[config.mk]
export PLATFORM = ihp-sg13g2
export DESIGN_NAME = sipo_frame_rx
export DESIGN_NICKNAME = d
export VERILOG_FILES = /design/src/rtl/sipo_frame_rx.sv
export SDC_FILE = /design/constraint.sdc
export NUM_CORES = 1
export LEC_CHECK = 0
export ABC_AREA = 1
export BUFFER_PORTS_ARGS = -buffer_cell sg13g2_buf_2
export CORE_AREA = 25 25 88 91
export CTS_CLUSTER_SIZE = 4
export DETAILED_ROUTE_END_ITERATION = 8
export DIE_AREA = 0 0 113 116
export HOLD_SLACK_MARGIN = 0.02
export PLACE_DENSITY = 0.65
export SYNTH_ARGS = -nofsm -noshare
export SYNTH_HDL_FRONTEND = slang
export SYNTH_SLANG_ARGS = --single-unit
export TNS_END_PERCENT = 10
[constraint.sdc]
create_clock -name clk -period 0.9 [get_ports clk]
set_input_delay 0.09 -clock clk [delete_from_list [all_inputs] [get_ports clk]]
set_output_delay 0.09 -clock clk [all_outputs]
set_load 0.03 [all_outputs]
[src/rtl/sipo_frame_rx.sv]
// Serial-in/parallel-out frame receiver: start bit, N data bits LSB-first, optional parity, stop bit.
// The word is delivered on q with a one-cycle valid pulse and per-frame parity/framing flags.
module sipo_frame_rx #(
  parameter int N         = 4,
  parameter bit PARITY_EN = 1'b1,
  parameter bit ODD       = 1'b0
) (
  input  logic         clk,
  input  logic         rst,
  input  logic         en,
  input  logic         SI,
  output logic [N-1:0] q,
  output logic         valid,
  output logic         busy,
  output logic         parity_err,
  output logic         frame_err
);

  localparam int CW = (N > 1) ? $clog2(N) : 1;

  localparam logic [2:0] IDLE  = 3'd0;
  localparam logic [2:0] DATA  = 3'd1;
  localparam logic [2:0] PAR   = 3'd2;
  localparam logic [2:0] STOP  = 3'd3;
  localparam logic [2:0] BREAK = 3'd4;

  logic [2:0]    state_reg;
  logic [CW-1:0] cnt_reg;
  logic [N-1:0]  sr_reg;
  logic          perr_reg;

  always_ff @(posedge clk or posedge rst) begin
    if (rst) begin
      state_reg  <= IDLE;
      cnt_reg    <= '0;
      sr_reg     <= '0;
      perr_reg   <= 1'b0;
      q          <= '0;
      valid      <= 1'b0;
      parity_err <= 1'b0;
      frame_err  <= 1'b0;
    end else begin
      // valid is a single-cycle pulse regardless of the strobe
      valid <= 1'b0;
      if (en) begin
        case (state_reg)
          IDLE: begin
            if (!SI) begin
              state_reg <= DATA;
              cnt_reg   <= '0;
            end
          end
          DATA: begin
            sr_reg  <= {SI, sr_reg[N-1:1]};
            cnt_reg <= cnt_reg + 1'b1;
            if (cnt_reg == CW'(N - 1))
              state_reg <= PARITY_EN ? PAR : STOP;
          end
          PAR: begin
            perr_reg  <= (^sr_reg) ^ SI ^ ODD;
            state_reg <= STOP;
          end
          STOP: begin
            if (SI) begin
              q          <= sr_reg;
              valid      <= 1'b1;
              parity_err <= PARITY_EN ? perr_reg : 1'b0;
              frame_err  <= 1'b0;
              state_reg  <= IDLE;
            end else begin
              // a low stop bit may be a line break; wait for the line to return high
              frame_err  <= 1'b1;
              parity_err <= 1'b0;
              state_reg  <= BREAK;
            end
          end
          BREAK: begin
            if (SI)
              state_reg <= IDLE;
          end
          default: state_reg <= IDLE;
        endcase
      end
    end
  end

  assign busy = (state_reg != IDLE);

endmodule

**Yosys cells after proc, flatten, opt, wreduce, memory -nomap -nowiden**

Cells that the tools add are included.

- Flip-flop bits (word level): 17
- Bits of input ports: 4
- Output and inout port bits: 8
- Logic and storage cells: 40

- Add/subtract/negate cells: 1
- Equal/unequal tests: 8
- Multiplexer cells: 12
- Bitwise operators: 1
- Reduce and logical (&&, ||, !) cells: 10

Operators by type and width:

| kind | count |
|---|---|
| $pmux W3 S5 | 1 |
| $mux W3 | 4 |
| $eq A3 B2 Y1 const B | 2 |
| $ne A2 B2 Y1 const B | 3 |
| $reduce_and A2 Y1 | 3 |
| $reduce_and A3 Y1 | 2 |
| $mux W1 | 5 |
| $pmux W2 S2 | 1 |
| $reduce_and A4 Y1 | 1 |
| $reduce_xor A4 Y1 | 1 |
| $eq A3 B1 Y1 const B | 1 |
| $eq A3 B3 Y1 const B | 1 |
| $logic_not A3 Y1 | 1 |
| $reduce_bool A3 Y1 | 1 |
| $add A2 B1 Y2 const B | 1 |
| $eq A2 B2 Y1 const B | 1 |
| $mux W2 | 1 |
| $reduce_bool A2 Y1 | 1 |
| $xor A1 B1 Y1 | 1 |

**Longest topological paths before layout**

Gate-level depths: netlist of run 1.

- Word-level depth: 3
- Gate-level depth with buffers: 8
- Gate-level depth less buffers: 8

**Worst setup path after synthesis of run 1**

No wires, ideal clock.

- Path type: register to register
- Start point: reg state_reg[1]
- End point: reg q[0]
- Setup time: 121 ps
- Arrival: 696 ps
- Required time: 779 ps
- Setup slack: 83 ps
- Cell stages (with the launch flop): 6
- Path buffers: 1
- Clock period less this slack: 817 ps
- Cells stage by stage: dfrbpq_1 -> nand4_1 -> nor2_2 -> buf_8 -> nor2_2 -> a21oi_2

- Longest elaborated chain between the ends: 2

RTL lines:

| element | line | source |
|---|---|---|
| start: declaration | 27 | `logic [2:0] state_reg;` |
| start signal: assignment | 57 | `state_reg <= PARITY_EN ? PAR : STOP;` |
| $eq A3 B2 Y1 | 46 | `case (state_reg)` |
| $reduce_and A3 Y1 (no line) | - |  |
| end signal: assignment | 65 | `q <= sr_reg;` |
| end: declaration | 12 | `output logic [N-1:0] q,` |

No other way between the ends.
A chain may end at the register's enable or synchronous reset.

**Final worst setup path of run 1**

- Start point: reg state_reg[0]
- End point: reg cnt_reg[1]

- Longest elaborated chain between the ends: 3
- Elaborated cells between the ends (all ways): 6
- Classes of those cells: 2 x eq/ne; 1 x mux; 3 x reduce/logical

RTL lines:

| element | line | source |
|---|---|---|
| $eq A3 B1 Y1 or $logic_not A3 Y1 (tied branches) | 46 |  |
| $reduce_bool A2 Y1 (no line) or $ne A2 B2 Y1 (tied branches) | - |  |
| $reduce_and A3 Y1 (no line) | - |  |
| end signal: assignment | 55 | `cnt_reg <= cnt_reg + 1'b1;` |
| end: declaration | 28 | `logic [CW-1:0] cnt_reg;` |

Several ways; a longest one is shown, not always the timed one.

==> implementation parameters, run 1 <==
Parameter                              Value

Critical path
  Critical Path Source Type    flip-flop
  Critical path endpoint category    flip-flop
  Required time of the critical path    960 ps
  CP Data Arrival Time    930 ps
  Largest fanout of any net on the critical path    5
  Critical path type    reg -> reg

Floorplan
  Initial Util    0.370
  Num ports    12
  Vert. Die Dim    116 um
  Die width    113 um
  Die Footprint    13100 um2
  Tap cells    0
  Floorplan Core Area    4010 um2
  FP Rows    17

Pwr
  Fraction of power spent switching nets    0.312
  Max VDD drop    between 8 and 9 mV
  Relative contribution of combinational cells to total power    0.323
  Sequential fraction of design power    0.576
  NetSw    0.000903 W
  Clock share of power    0.101
  Power density over the cells    1690 nW/um2
  Leakage power of the design    151 nW
  Internal power    0.00199 W

STA
  Upper clock frequency limit    1.15 GHz
  Setup repair after global routing missed its margin    yes
  Final Hold Violating Endpoints    0
  Clock Skew    5.63 ps
  Setup violation total in the final timing report    0
  Final setup TNS    0 ps
  Max-fanout violation count    0
  Number of pins with negative max-slew slack in the final report    0
  Worst-case setup margin in the final layout    about 32 ps
  Max_slew headroom    0.908
  Final period util    0.965
  Shortest period the worst path allows    about 870 ps
  Slew at the pin closest to its max-slew limit    230 ps

Yosys
  Synthesis-stage register bit count    17
  Mapped cell area    roughly 1500 um2
  Seq/Total Area, Yosys    0.561
  Net count after synthesis    96
  Largest family of logic cells by synthesized area    simple AND/OR/NAND/NOR gates
  Mean post-synth cell area    16.1 um2
  Compound-Gate Fraction of Synth Area    0.109
  Count of synthesis-stage warnings from yosys    1
  Count of mapped cells out of synthesis    92
  Synthesized-area fraction occupied by and/or/nand/nor cells    0.247
  Synth cell types    19
  Multiplexer area fraction after synthesis    0
  Fraction of synthesized cell area in xor and xnor cells    0.00978

Placed design
  Gp weighted congestion    about 0.48
  Post-placement cell count    between 100 and 150
  Pre-CTS WS    30.9 ps
  Number of buffer cells added on primary ports    11
  Detailed Place HPWL    1.78 mm

GRT
  Total gr overflow    0
  First-pass GRT wire length    3.84 mm
  Maximum number of pins on one net before global-route repair    9
  Aggregate global-route resource usage    0.0268
  Initial antenna violation count    0
  Vias in the first global route    671

Routing
  Remaining routing DRC violations    0
  DRT antenna net count    0
  Vias per std cell    around 5.5
  Iter 0 DRT Violations    35
  Total Routed Length    2.39 mm
  First-pass iteration count of the detailed router    4
  Vias    643
  Routed length per placed instance    20.4 um

Finish
  Layout Cells excl Fill    approximately 120
  Synthesis-to-layout area growth    15.4%
  Fraction of layout cells with a size suffix above 1    0.342
  Number of inserted diodes    0
  Total Nets Final    120
  Number of fill cells in the layout    250

CTS
  Sink Count    17
  CTS tree    done
  H-tree depth    2
  Clock slew at the register clock pins of the worst setup and hold paths    60 ps
  Clock insertion delay at the later pin of the skew report    190 ps
  CTS Root Cell    sg13g2_buf_2
  Hold-fix buffer count after cts    0
  Total clock buffers created by CTS    5
  Maximum count of clock buffers along a single path    2

Min path
  Worst min path class    in -> reg

Job
  Maximum Capacitance Violations    0

Run status
  Result of the run    finished clean
[through the flow]
step	hold slack, ps	util	area [um2]	total power [W]
floorplan	189	-	1480	0.00229
global placement	274	0.403	1610	0.00254
detailed placement	279	0.403	1610	0.00258
CTS	103	0.419	1680	0.00287
global route	96.3	0.427	1710	0.00309
finish	105	0.427	1710	0.00290
[layout by cell type (no fill, tap or decap), types with 4 or more instances in the layout]
cell type	count
sg13g2_buf_2	19
sg13g2_nand2_1	18
sg13g2_inv_1	14
sg13g2_dfrbpq_1	14
sg13g2_o21ai_1	7
sg13g2_nor2_2	7
sg13g2_nand3_1	6
sg13g2_a21oi_1	6
sg13g2_nor2_1	4
sg13g2_buf_1	4
[layer usage]
layer / routed length, um / global-route usage
Metal2: 1350 / 0.0675
Metal3: 993 / 0.0423
Metal4: 38 / 0
Metal5: 0 / 0
[cells in the mapped netlist]
cell type | n | area [um2]
sg13g2_a21oi_1 | 6 | 54.4
sg13g2_buf_2 | 1 | 9.07
sg13g2_and2_1 | 1 | 9.07
sg13g2_xnor2_1 | 1 | 14.5
sg13g2_nor2_2 | 6 | 65.3
sg13g2_nand2b_1 | 1 | 9.07
sg13g2_nand2_2 | 1 | 10.9
sg13g2_o21ai_1 | 7 | 63.5
sg13g2_inv_4 | 1 | 10.9
sg13g2_nor2b_1 | 1 | 9.07
sg13g2_nor2_1 | 5 | 36.3
sg13g2_nand4_1 | 1 | 10.9
sg13g2_nand3_1 | 6 | 54.4
sg13g2_inv_1 | 12 | 65.3
sg13g2_nor3_2 | 1 | 16.3
sg13g2_a21oi_2 | 3 | 43.5
sg13g2_buf_8 | 1 | 23.6
sg13g2_dfrbpq_1 | 17 | 833
sg13g2_nand2_1 | 20 | 145
[final cells by class]
type | count | area, um2 | area share
Clock buffer | 5 | 45.4 | 0.0265
Clock inverter | 3 | 16.3 | 0.00953
Inverter | 13 | 78.0 | 0.0456
Multi-Input combinational cell | 60 | 555 | 0.324
Sequential cell | 17 | 838 | 0.489
Timing Repair Buffer | 19 | 180 | 0.105
[cells by family after synthesis]
| logic type | Yosys count |
|---|---|
| xor gates and xnor gates | 1 |
| AOI/OAI and AO/OA | 16 |
| buffers and inverters | 15 |
| DFF | 17 |
| and+or+nand+nor | 43 |
[power by group through the flow]
stage          combinational, W  clock (W)  sequential, W
3_5_place_dp           0.000904          0        0.00167
3_3_place_gp           0.000884          0        0.00166
6_report               0.000935   0.000293        0.00167
4_1_cts                0.000913   0.000305        0.00166
2_1_floorplan          0.000536          0        0.00176
5_1_grt                 0.00105   0.000340        0.00170
[critical path, cell delays in order (launching register included)]
cell and delay, ps:
sg13g2_dfrbpq_2 210, sg13g2_buf_1 80, sg13g2_nor2_2 100, sg13g2_nand3_1 130
sg13g2_nand2_2 70, sg13g2_nor2_2 50, sg13g2_nand2_1 30, sg13g2_nor2b_1 90
[final timing paths]
check                              from    endpoint  slack (ps)  cells past startpoint
hold / removal                       SI   sr_reg[3]         100                      3
min in group asynchronous           rst   sr_reg[3]         130                      2
max in group asynchronous           rst   frame_err         480                      3
hold reg to reg               frame_err   frame_err         290                      2
setup reg to reg           state_reg[0]  cnt_reg[1]          30                      7
setup / recovery           state_reg[0]  cnt_reg[1]          30                      7
[timing repair]
action                                 CTS  global route
endpoints found under the hold margin    0             0
setup endpoints to repair                1            15
resized for setup                        1             8
pin swaps                                0             2
setup buffers                            0             2
gates cloned                             0             0
Power figures use the tool's default switching activity.
==> run 2: changes to the inputs <==
- CTS_BUF_LIST: unset -> sg13g2_buf_2 sg13g2_buf_4 sg13g2_buf_8
- MAX_ROUTING_LAYER: unset -> Metal4
==> run 2 against run 1 <==
  * Clock skew hardly changed
  * Count of clock-buffer cells in the layout stayed put
  * Worst setup slack worse by 7.6 ps
  * Sequential power hardly changed
  * Combinational power hardly changed
  * Fmax is 0.86% lower
  * Critical path type unchanged
==> implementation parameters, run 2 (synthesis gave the netlist of run 1 again) <==
Parameter                              Value

Run status
  Result of the run    finished clean

STA
  Clock Skew    5.49 ps (-0.143 ps)
  Max_slew headroom    0.910 (+0.00135)
  Hold Worst Slack    102 ps (-2.70 ps)
  Final period util    0.973 (+0.00839)
  Final Hold Violating Endpoints    0 (unchanged)
  Shortest period the worst path allows    876 ps (+7.55 ps)
  Upper clock frequency limit    1.14 GHz (-0.86%)
  Setup repair after global routing missed its margin    yes
  Slew at the pin closest to its max-slew limit    226 ps (-3.40 ps)
  Number of pins with negative max-slew slack in the final report    0 (unchanged)
  Setup violation total in the final timing report    0 (unchanged)
  Max-fanout violation count    0 (unchanged)
  Final setup TNS    0 ps (unchanged)
  Worst-case setup margin in the final layout    24.1 ps (-7.55 ps)

Floorplan
  Tap cells    0 (unchanged)
  Die width    113 um (unchanged)
  Die Footprint    13100 um2 (unchanged)
  Num ports    12 (unchanged)
  Vert. Die Dim    116 um (unchanged)
  Initial Util    0.370 (unchanged)
  Floorplan Core Area    4010 um2 (unchanged)
  FP Rows    17 (unchanged)

Placed design
  Number of buffer cells added on primary ports    11 (unchanged)
  Area after DPL    1610 um2 (unchanged)
  Pre-CTS WS    30.9 ps (unchanged)
  Gp weighted congestion    0.583 (+23%)
  Detailed Place HPWL    1.78 mm (unchanged)

Finish
  Post-route cell area    1710 um2 (unchanged)
  Synthesis-to-layout area growth    15.4% (unchanged)
  Total Nets Final    120 (unchanged)
  Fraction of layout cells with a size suffix above 1    0.342 (unchanged)
  Most common cell after layout, fill and taps aside    sg13g2_buf_2
  Commonest cells after routing, fill and taps aside    sg13g2_buf_2 (19), sg13g2_nand2_1 (18), sg13g2_inv_1 (14), sg13g2_dfrbpq_1 (14)
  Number of inserted diodes    0 (unchanged)

Critical path
  Cell with the biggest individual delay on the critical path    sg13g2_dfrbpq_2
  Largest delay contributor family on the critical path    simple AND/OR/NAND/NOR gates
  Critical Path Source Type    flip-flop
  Slowest Stage Delay on Critical Path    210 ps (about the same)
  CP Data Arrival Time    940 ps (about the same)
  Count of buffering cells on the critical path with inverters included    1 (unchanged)
  Largest fanout of any net on the critical path    5 (unchanged)
  Critical path endpoint category    flip-flop
  Length in cells of the worst reg-to-reg path    7 (unchanged)
  Most numerous cell on the critical path    sg13g2_nor2_2
  Required time of the critical path    970 ps (about the same)
  Critical-path cell list    buf_1 > nor2_2 > nand3_1 > nand2_2 > nor2_2 > nand2_1 > nor2b_1
  Critical path type    reg -> reg
  Critical path depth in cells    7 (unchanged)

CTS
  H-tree depth    2 (unchanged)
  Maximum count of clock buffers along a single path    2 (unchanged)
  Hold-fix buffer count after cts    0 (unchanged)
  Clock slew at the register clock pins of the worst setup and hold paths    60 ps (about the same)
  Total clock buffers created by CTS    5 (unchanged)
  CTS tree    done
  Sink Count    17 (unchanged)
  CTS Root Cell    sg13g2_buf_2
  Clock insertion delay at the later pin of the skew report    190 ps (about the same)

Routing
  Routed length per placed instance    20.4 um (+0.13%)
  Iter 0 DRT Violations    33 (-5.7%)
  Length of routed wiring on Metal2    1.37 mm (+1.4%)
  DRT antenna net count    0 (unchanged)
  Sum of Metal3 wire segment lengths after detailed routing    971 um (-2.2%)
  Total Routed Length    2.39 mm (+0.13%)
  Vias per std cell    5.56 (+1.1%)
  Remaining routing DRC violations    0 (unchanged)
  First-pass iteration count of the detailed router    4 (unchanged)
  WL Metal4    43 um (+13%)
  Vias    650 (+1.1%)

Min path
  Worst min path class    in -> reg
  Hold depth    3 (unchanged)

GRT
  Maximum number of pins on one net before global-route repair    9 (unchanged)
  Aggregate global-route resource usage    0.0370 (+0.0102)
  Initial antenna violation count    0 (unchanged)
  Vias in the first global route    673 (+0.30%)
  Total gr overflow    0 (unchanged)
  First-pass GRT wire length    3.85 mm (+0.39%)

Pwr
  Max VDD drop    8.16 mV (+0.32%)
  Power density over the cells    1690 nW/um2 (+0.11%)
  Leakage power of the design    151 nW (unchanged)

Job
  Maximum Capacitance Violations    0 (unchanged)
-- run 2: layout make-up --
| cell class | count | area, um2 |
|---|---|---|
| Multi-Input combinational cell | 60 | 555 |
| Fill cell | 250 | 2300 |
| Inverter | 13 | 78.0 |
| Clock inverter | 3 | 16.3 |
| Sequential cell | 17 | 838 |
| Timing Repair Buffer | 19 | 180 |
| Clock buffer | 5 | 45.4 |
-- run 2: routing by layer --
layer   GRT usage  part of all wire  vias up
Metal5          -                 0        -
Metal4          0             0.018        0
Metal3     0.0420              0.41       11
Metal2     0.0679              0.57      288
Metal1          -                 -      351
-- run 2: path summary, 6_finish.rpt --
kind,startpoint,end,slack [ps]
setup reg to reg,state_reg[0],cnt_reg[1],20
hold reg to reg,cnt_reg[1],cnt_reg[1],290
min in group asynchronous,rst,sr_reg[3],120
hold / removal,SI,sr_reg[3],100
max in group asynchronous,rst,q[1],480
setup / recovery,state_reg[0],cnt_reg[1],20
-- run 2: through the flow --
stage / utilization / power [W] / instances
detailed placement: 0.403 / 0.00258 / 107
global route: 0.427 / 0.00308 / 117
CTS: 0.419 / 0.00287 / 115
global placement: 0.403 / 0.00254 / 107
finish: 0.427 / 0.00290 / 117
floorplan: - / 0.00229 / 92
-- run 2: tightest hold or removal path: stages --
cell,delay (ps)
sg13g2_buf_2,80
sg13g2_nand2_1,40
sg13g2_o21ai_1,50
-- run 2: repair_timing --
item                                    CTS  global route
endpoints found under the setup margin    1            15
pin swaps                                 0             2
setup buffers                             0             2
resized for setup                         1             8
-- run 2: power breakdown --
part	internal, W	total [W]	switching (W)
Combinational	0.000376	0.000936	0.000560
Sequential	0.00150	0.00167	0.000170
Clock	0.000120	0.000296	0.000175
Total	0.00199	0.00290	0.000906
==> run 3: changes to the inputs <==
- PLACE_DENSITY: 0.65 -> 0.67
- clock period: 0.9 -> 0.8 ns (I/O delays scaled with it)
==> run 3 against run 2 <==
  * The flow now finishes with violations (negative setup slack)
  * Sequential share of layout area decreased by 2.4 points
  * Die area unchanged
  * Final cell count increased by 6.8%
  * Sequential power increased by 12%
==> implementation parameters, run 3 (synthesis gave the netlist of run 1 again) <==
Parameter                              Value

Floorplan
  Vert. Die Dim    116 um (unchanged)
  Die Footprint    13100 um2 (unchanged)
  Die width    113 um (unchanged)
  Tap cells    0 (unchanged)
  FP Rows    17 (unchanged)
  Floorplan Core Area    4010 um2 (unchanged)
  Num ports    12 (unchanged)
  Initial Util    0.370 (unchanged)

GRT
  Aggregate global-route resource usage    0.0411 (+0.00410)
  Busiest layer in global routing    Metal2
  Initial antenna violation count    0 (unchanged)
  Total gr overflow    0 (unchanged)
  Maximum number of pins on one net before global-route repair    9 (unchanged)
  GR Metal3 Demand/Resource    0.0367 (-0.00532)
  Vias in the first global route    679 (+0.89%)
  First-pass GRT wire length    4.20 mm (+9.0%)
  Metal4 track utilization from global routing    0.00211 (+0.00211)
  GR Metal2 Demand/Resource    0.0858 (+0.0179)

Placed design
  Pre-CTS WS    -49.6 ps (-80.4 ps)
  Number of buffer cells added on primary ports    11 (unchanged)
  Detailed Place HPWL    1.86 mm (+4.0%)
  Gp weighted congestion    0.582 (-0.15%)

CTS
  Total clock buffers created by CTS    5 (unchanged)
  Sink Count    17 (unchanged)
  Maximum count of clock buffers along a single path    2 (unchanged)
  Clock slew at the register clock pins of the worst setup and hold paths    60 ps (about the same)
  Hold-fix buffer count after cts    0 (unchanged)
  CTS Root Cell    sg13g2_buf_2
  Clock insertion delay at the later pin of the skew report    190 ps (about the same)
  H-tree depth    2 (unchanged)
  CTS tree    done

Critical path
  Critical Path Source Type    flip-flop
  Critical path type    reg -> out
  Largest fanout of any net on the critical path    3 (-2)
  Slowest Stage Delay on Critical Path    200 ps (about the same)
  Cell with the biggest individual delay on the critical path    sg13g2_dfrbpq_2
  Required time of the critical path    720 ps (-250 ps)
  Length in cells of the worst reg-to-reg path    8 (+1)
  Count of buffering cells on the critical path with inverters included    3 (+2)
  Critical-path cell list    buf_2 > nor2_2 > buf_2 > nand2_2 > buf_8
  Critical path endpoint category    output pin
  CP Data Arrival Time    770 ps (-170 ps)
  Most numerous cell on the critical path    sg13g2_buf_2
  Largest delay contributor family on the critical path    buffers and inverters
  Internal reg-to-reg setup slack    -40 ps (-60 ps)
  Critical path depth in cells    5 (-2)

Run status
  Violated checks    negative setup slack
  Result of the run    finished with violations

Routing
  Vias    671 (+3.2%)
  Routed length per placed instance    20.7 um (+1.2%)
  Iter 0 DRT Violations    55 (+67%)
  Remaining routing DRC violations    0 (unchanged)
  First-pass iteration count of the detailed router    4 (unchanged)
  Total Routed Length    2.58 mm (+8.1%)
  DRT antenna net count    0 (unchanged)
  Vias per std cell    5.37 (-3.4%)

STA
  Upper clock frequency limit    between 1 and 1.5 GHz
  Max_slew headroom    0.940 (+0.0297)
  Clock Skew    5.89 ps (+0.398 ps)
  Setup repair after global routing missed its margin    yes
  Setup violation total in the final timing report    11 (+11)
  Worst-case setup margin in the final layout    -51.3 ps (-75.4 ps)
  Number of pins with negative max-slew slack in the final report    0 (unchanged)
  Final period util    1.06
  Max-fanout violation count    0 (unchanged)
  Slew at the pin closest to its max-slew limit    152 ps (-74.6 ps)
  Final Hold Violating Endpoints    0 (unchanged)
  Shortest period the worst path allows    851 ps

Pwr
  Leakage power of the design    147 nW (-3.0%)
  Power density over the cells    1910 nW/um2 (+13%)
  Sequential fraction of design power    0.542 (-0.033)
  Relative contribution of combinational cells to total power    0.363 (+0.040)
  Internal power    0.00236 W (+19%)
  Fraction of power spent switching nets    0.314 (+0.00179)
  Max VDD drop    10.9 mV (+34%)
  NetSw    0.00108 W (+20%)
  Final Power    0.00345 W (+19%)
  Clock share of power    0.096 (-0.006)

Finish
  Synthesis-to-layout area growth    21.3%
  Commonest cells after routing, fill and taps aside    sg13g2_buf_2 (22), sg13g2_inv_1 (15), sg13g2_nand2_1 (15)
  Most common cell after layout, fill and taps aside    sg13g2_buf_2
  Number of inserted diodes    0 (unchanged)
  Fraction of layout cells with a size suffix above 1    0.384 (+0.0421)
  Total Nets Final    128 (+6.7%)
  Number of fill cells in the layout    253 (+1.2%)

Min path
  Worst min path class    in -> reg
  Hold depth    3 (unchanged)

Job
  Maximum Capacitance Violations    0 (unchanged)
[run 3: worst paths after layout]
kind,startpoint,endpoint
setup / recovery,state_reg[0],busy
hold / removal,SI,sr_reg[3]
setup reg to reg,state_reg[0],state_reg[1]
hold reg to reg,frame_err,frame_err
max in group asynchronous,rst,frame_err
min in group asynchronous,rst,sr_reg[1]
[run 3: cell type report]
class / count / area (um2) / area share
flip-flops and latches: 17 / 838 / 0.466
multi-input cells: 60 / 573 / 0.319
repair buffers: 27 / 250 / 0.139
inverters: 13 / 76.2 / 0.0423
clock buffers: 5 / 45.4 / 0.0252
clock inverters: 3 / 16.3 / 0.00907
[run 3: metrics by stage]
stage	cell area (um2)	setup TNS, ps	cells	hold slack (ps)	util
2_1_floorplan	1490	-1.56	92	179	-
3_3_place_gp	1660	-292	114	273	0.413
6_report	1800	-301	125	90.2	0.449
4_1_cts	1780	-312	125	82.4	0.443
3_5_place_dp	1660	-257	114	278	0.413
5_1_grt	1800	-1120	125	87.8	0.449
[run 3: power by group through the flow]
stage / sequential, W / clock [W] / combinational [W]
CTS: 0.00186 / 0.000344 / 0.00121
global placement: 0.00186 / 0 / 0.00107
finish: 0.00187 / 0.000329 / 0.00125
detailed placement: 0.00187 / 0 / 0.00109
global route: 0.00190 / 0.000386 / 0.00139
floorplan: 0.00199 / 0 / 0.000605
[run 3: worst reg2reg max path, delay by kind of cell (launching register included)]
family	cells	stage delay, ps
compound gates	1	60
buf+inv	2	150
simple gates	5	320
flops	1	210
[run 3: what timing repair did]
item,in CTS,in global routing
pin swaps,4,3
gates resized for setup,10,7
setup endpoints to repair,12,17
setup buffers,3,0
[run 3: routing by layer]
metal,vias up,wire length (um)
Metal5,-,0
Metal4,0,92
Metal3,9,934
Metal2,290,1560
Metal1,372,-
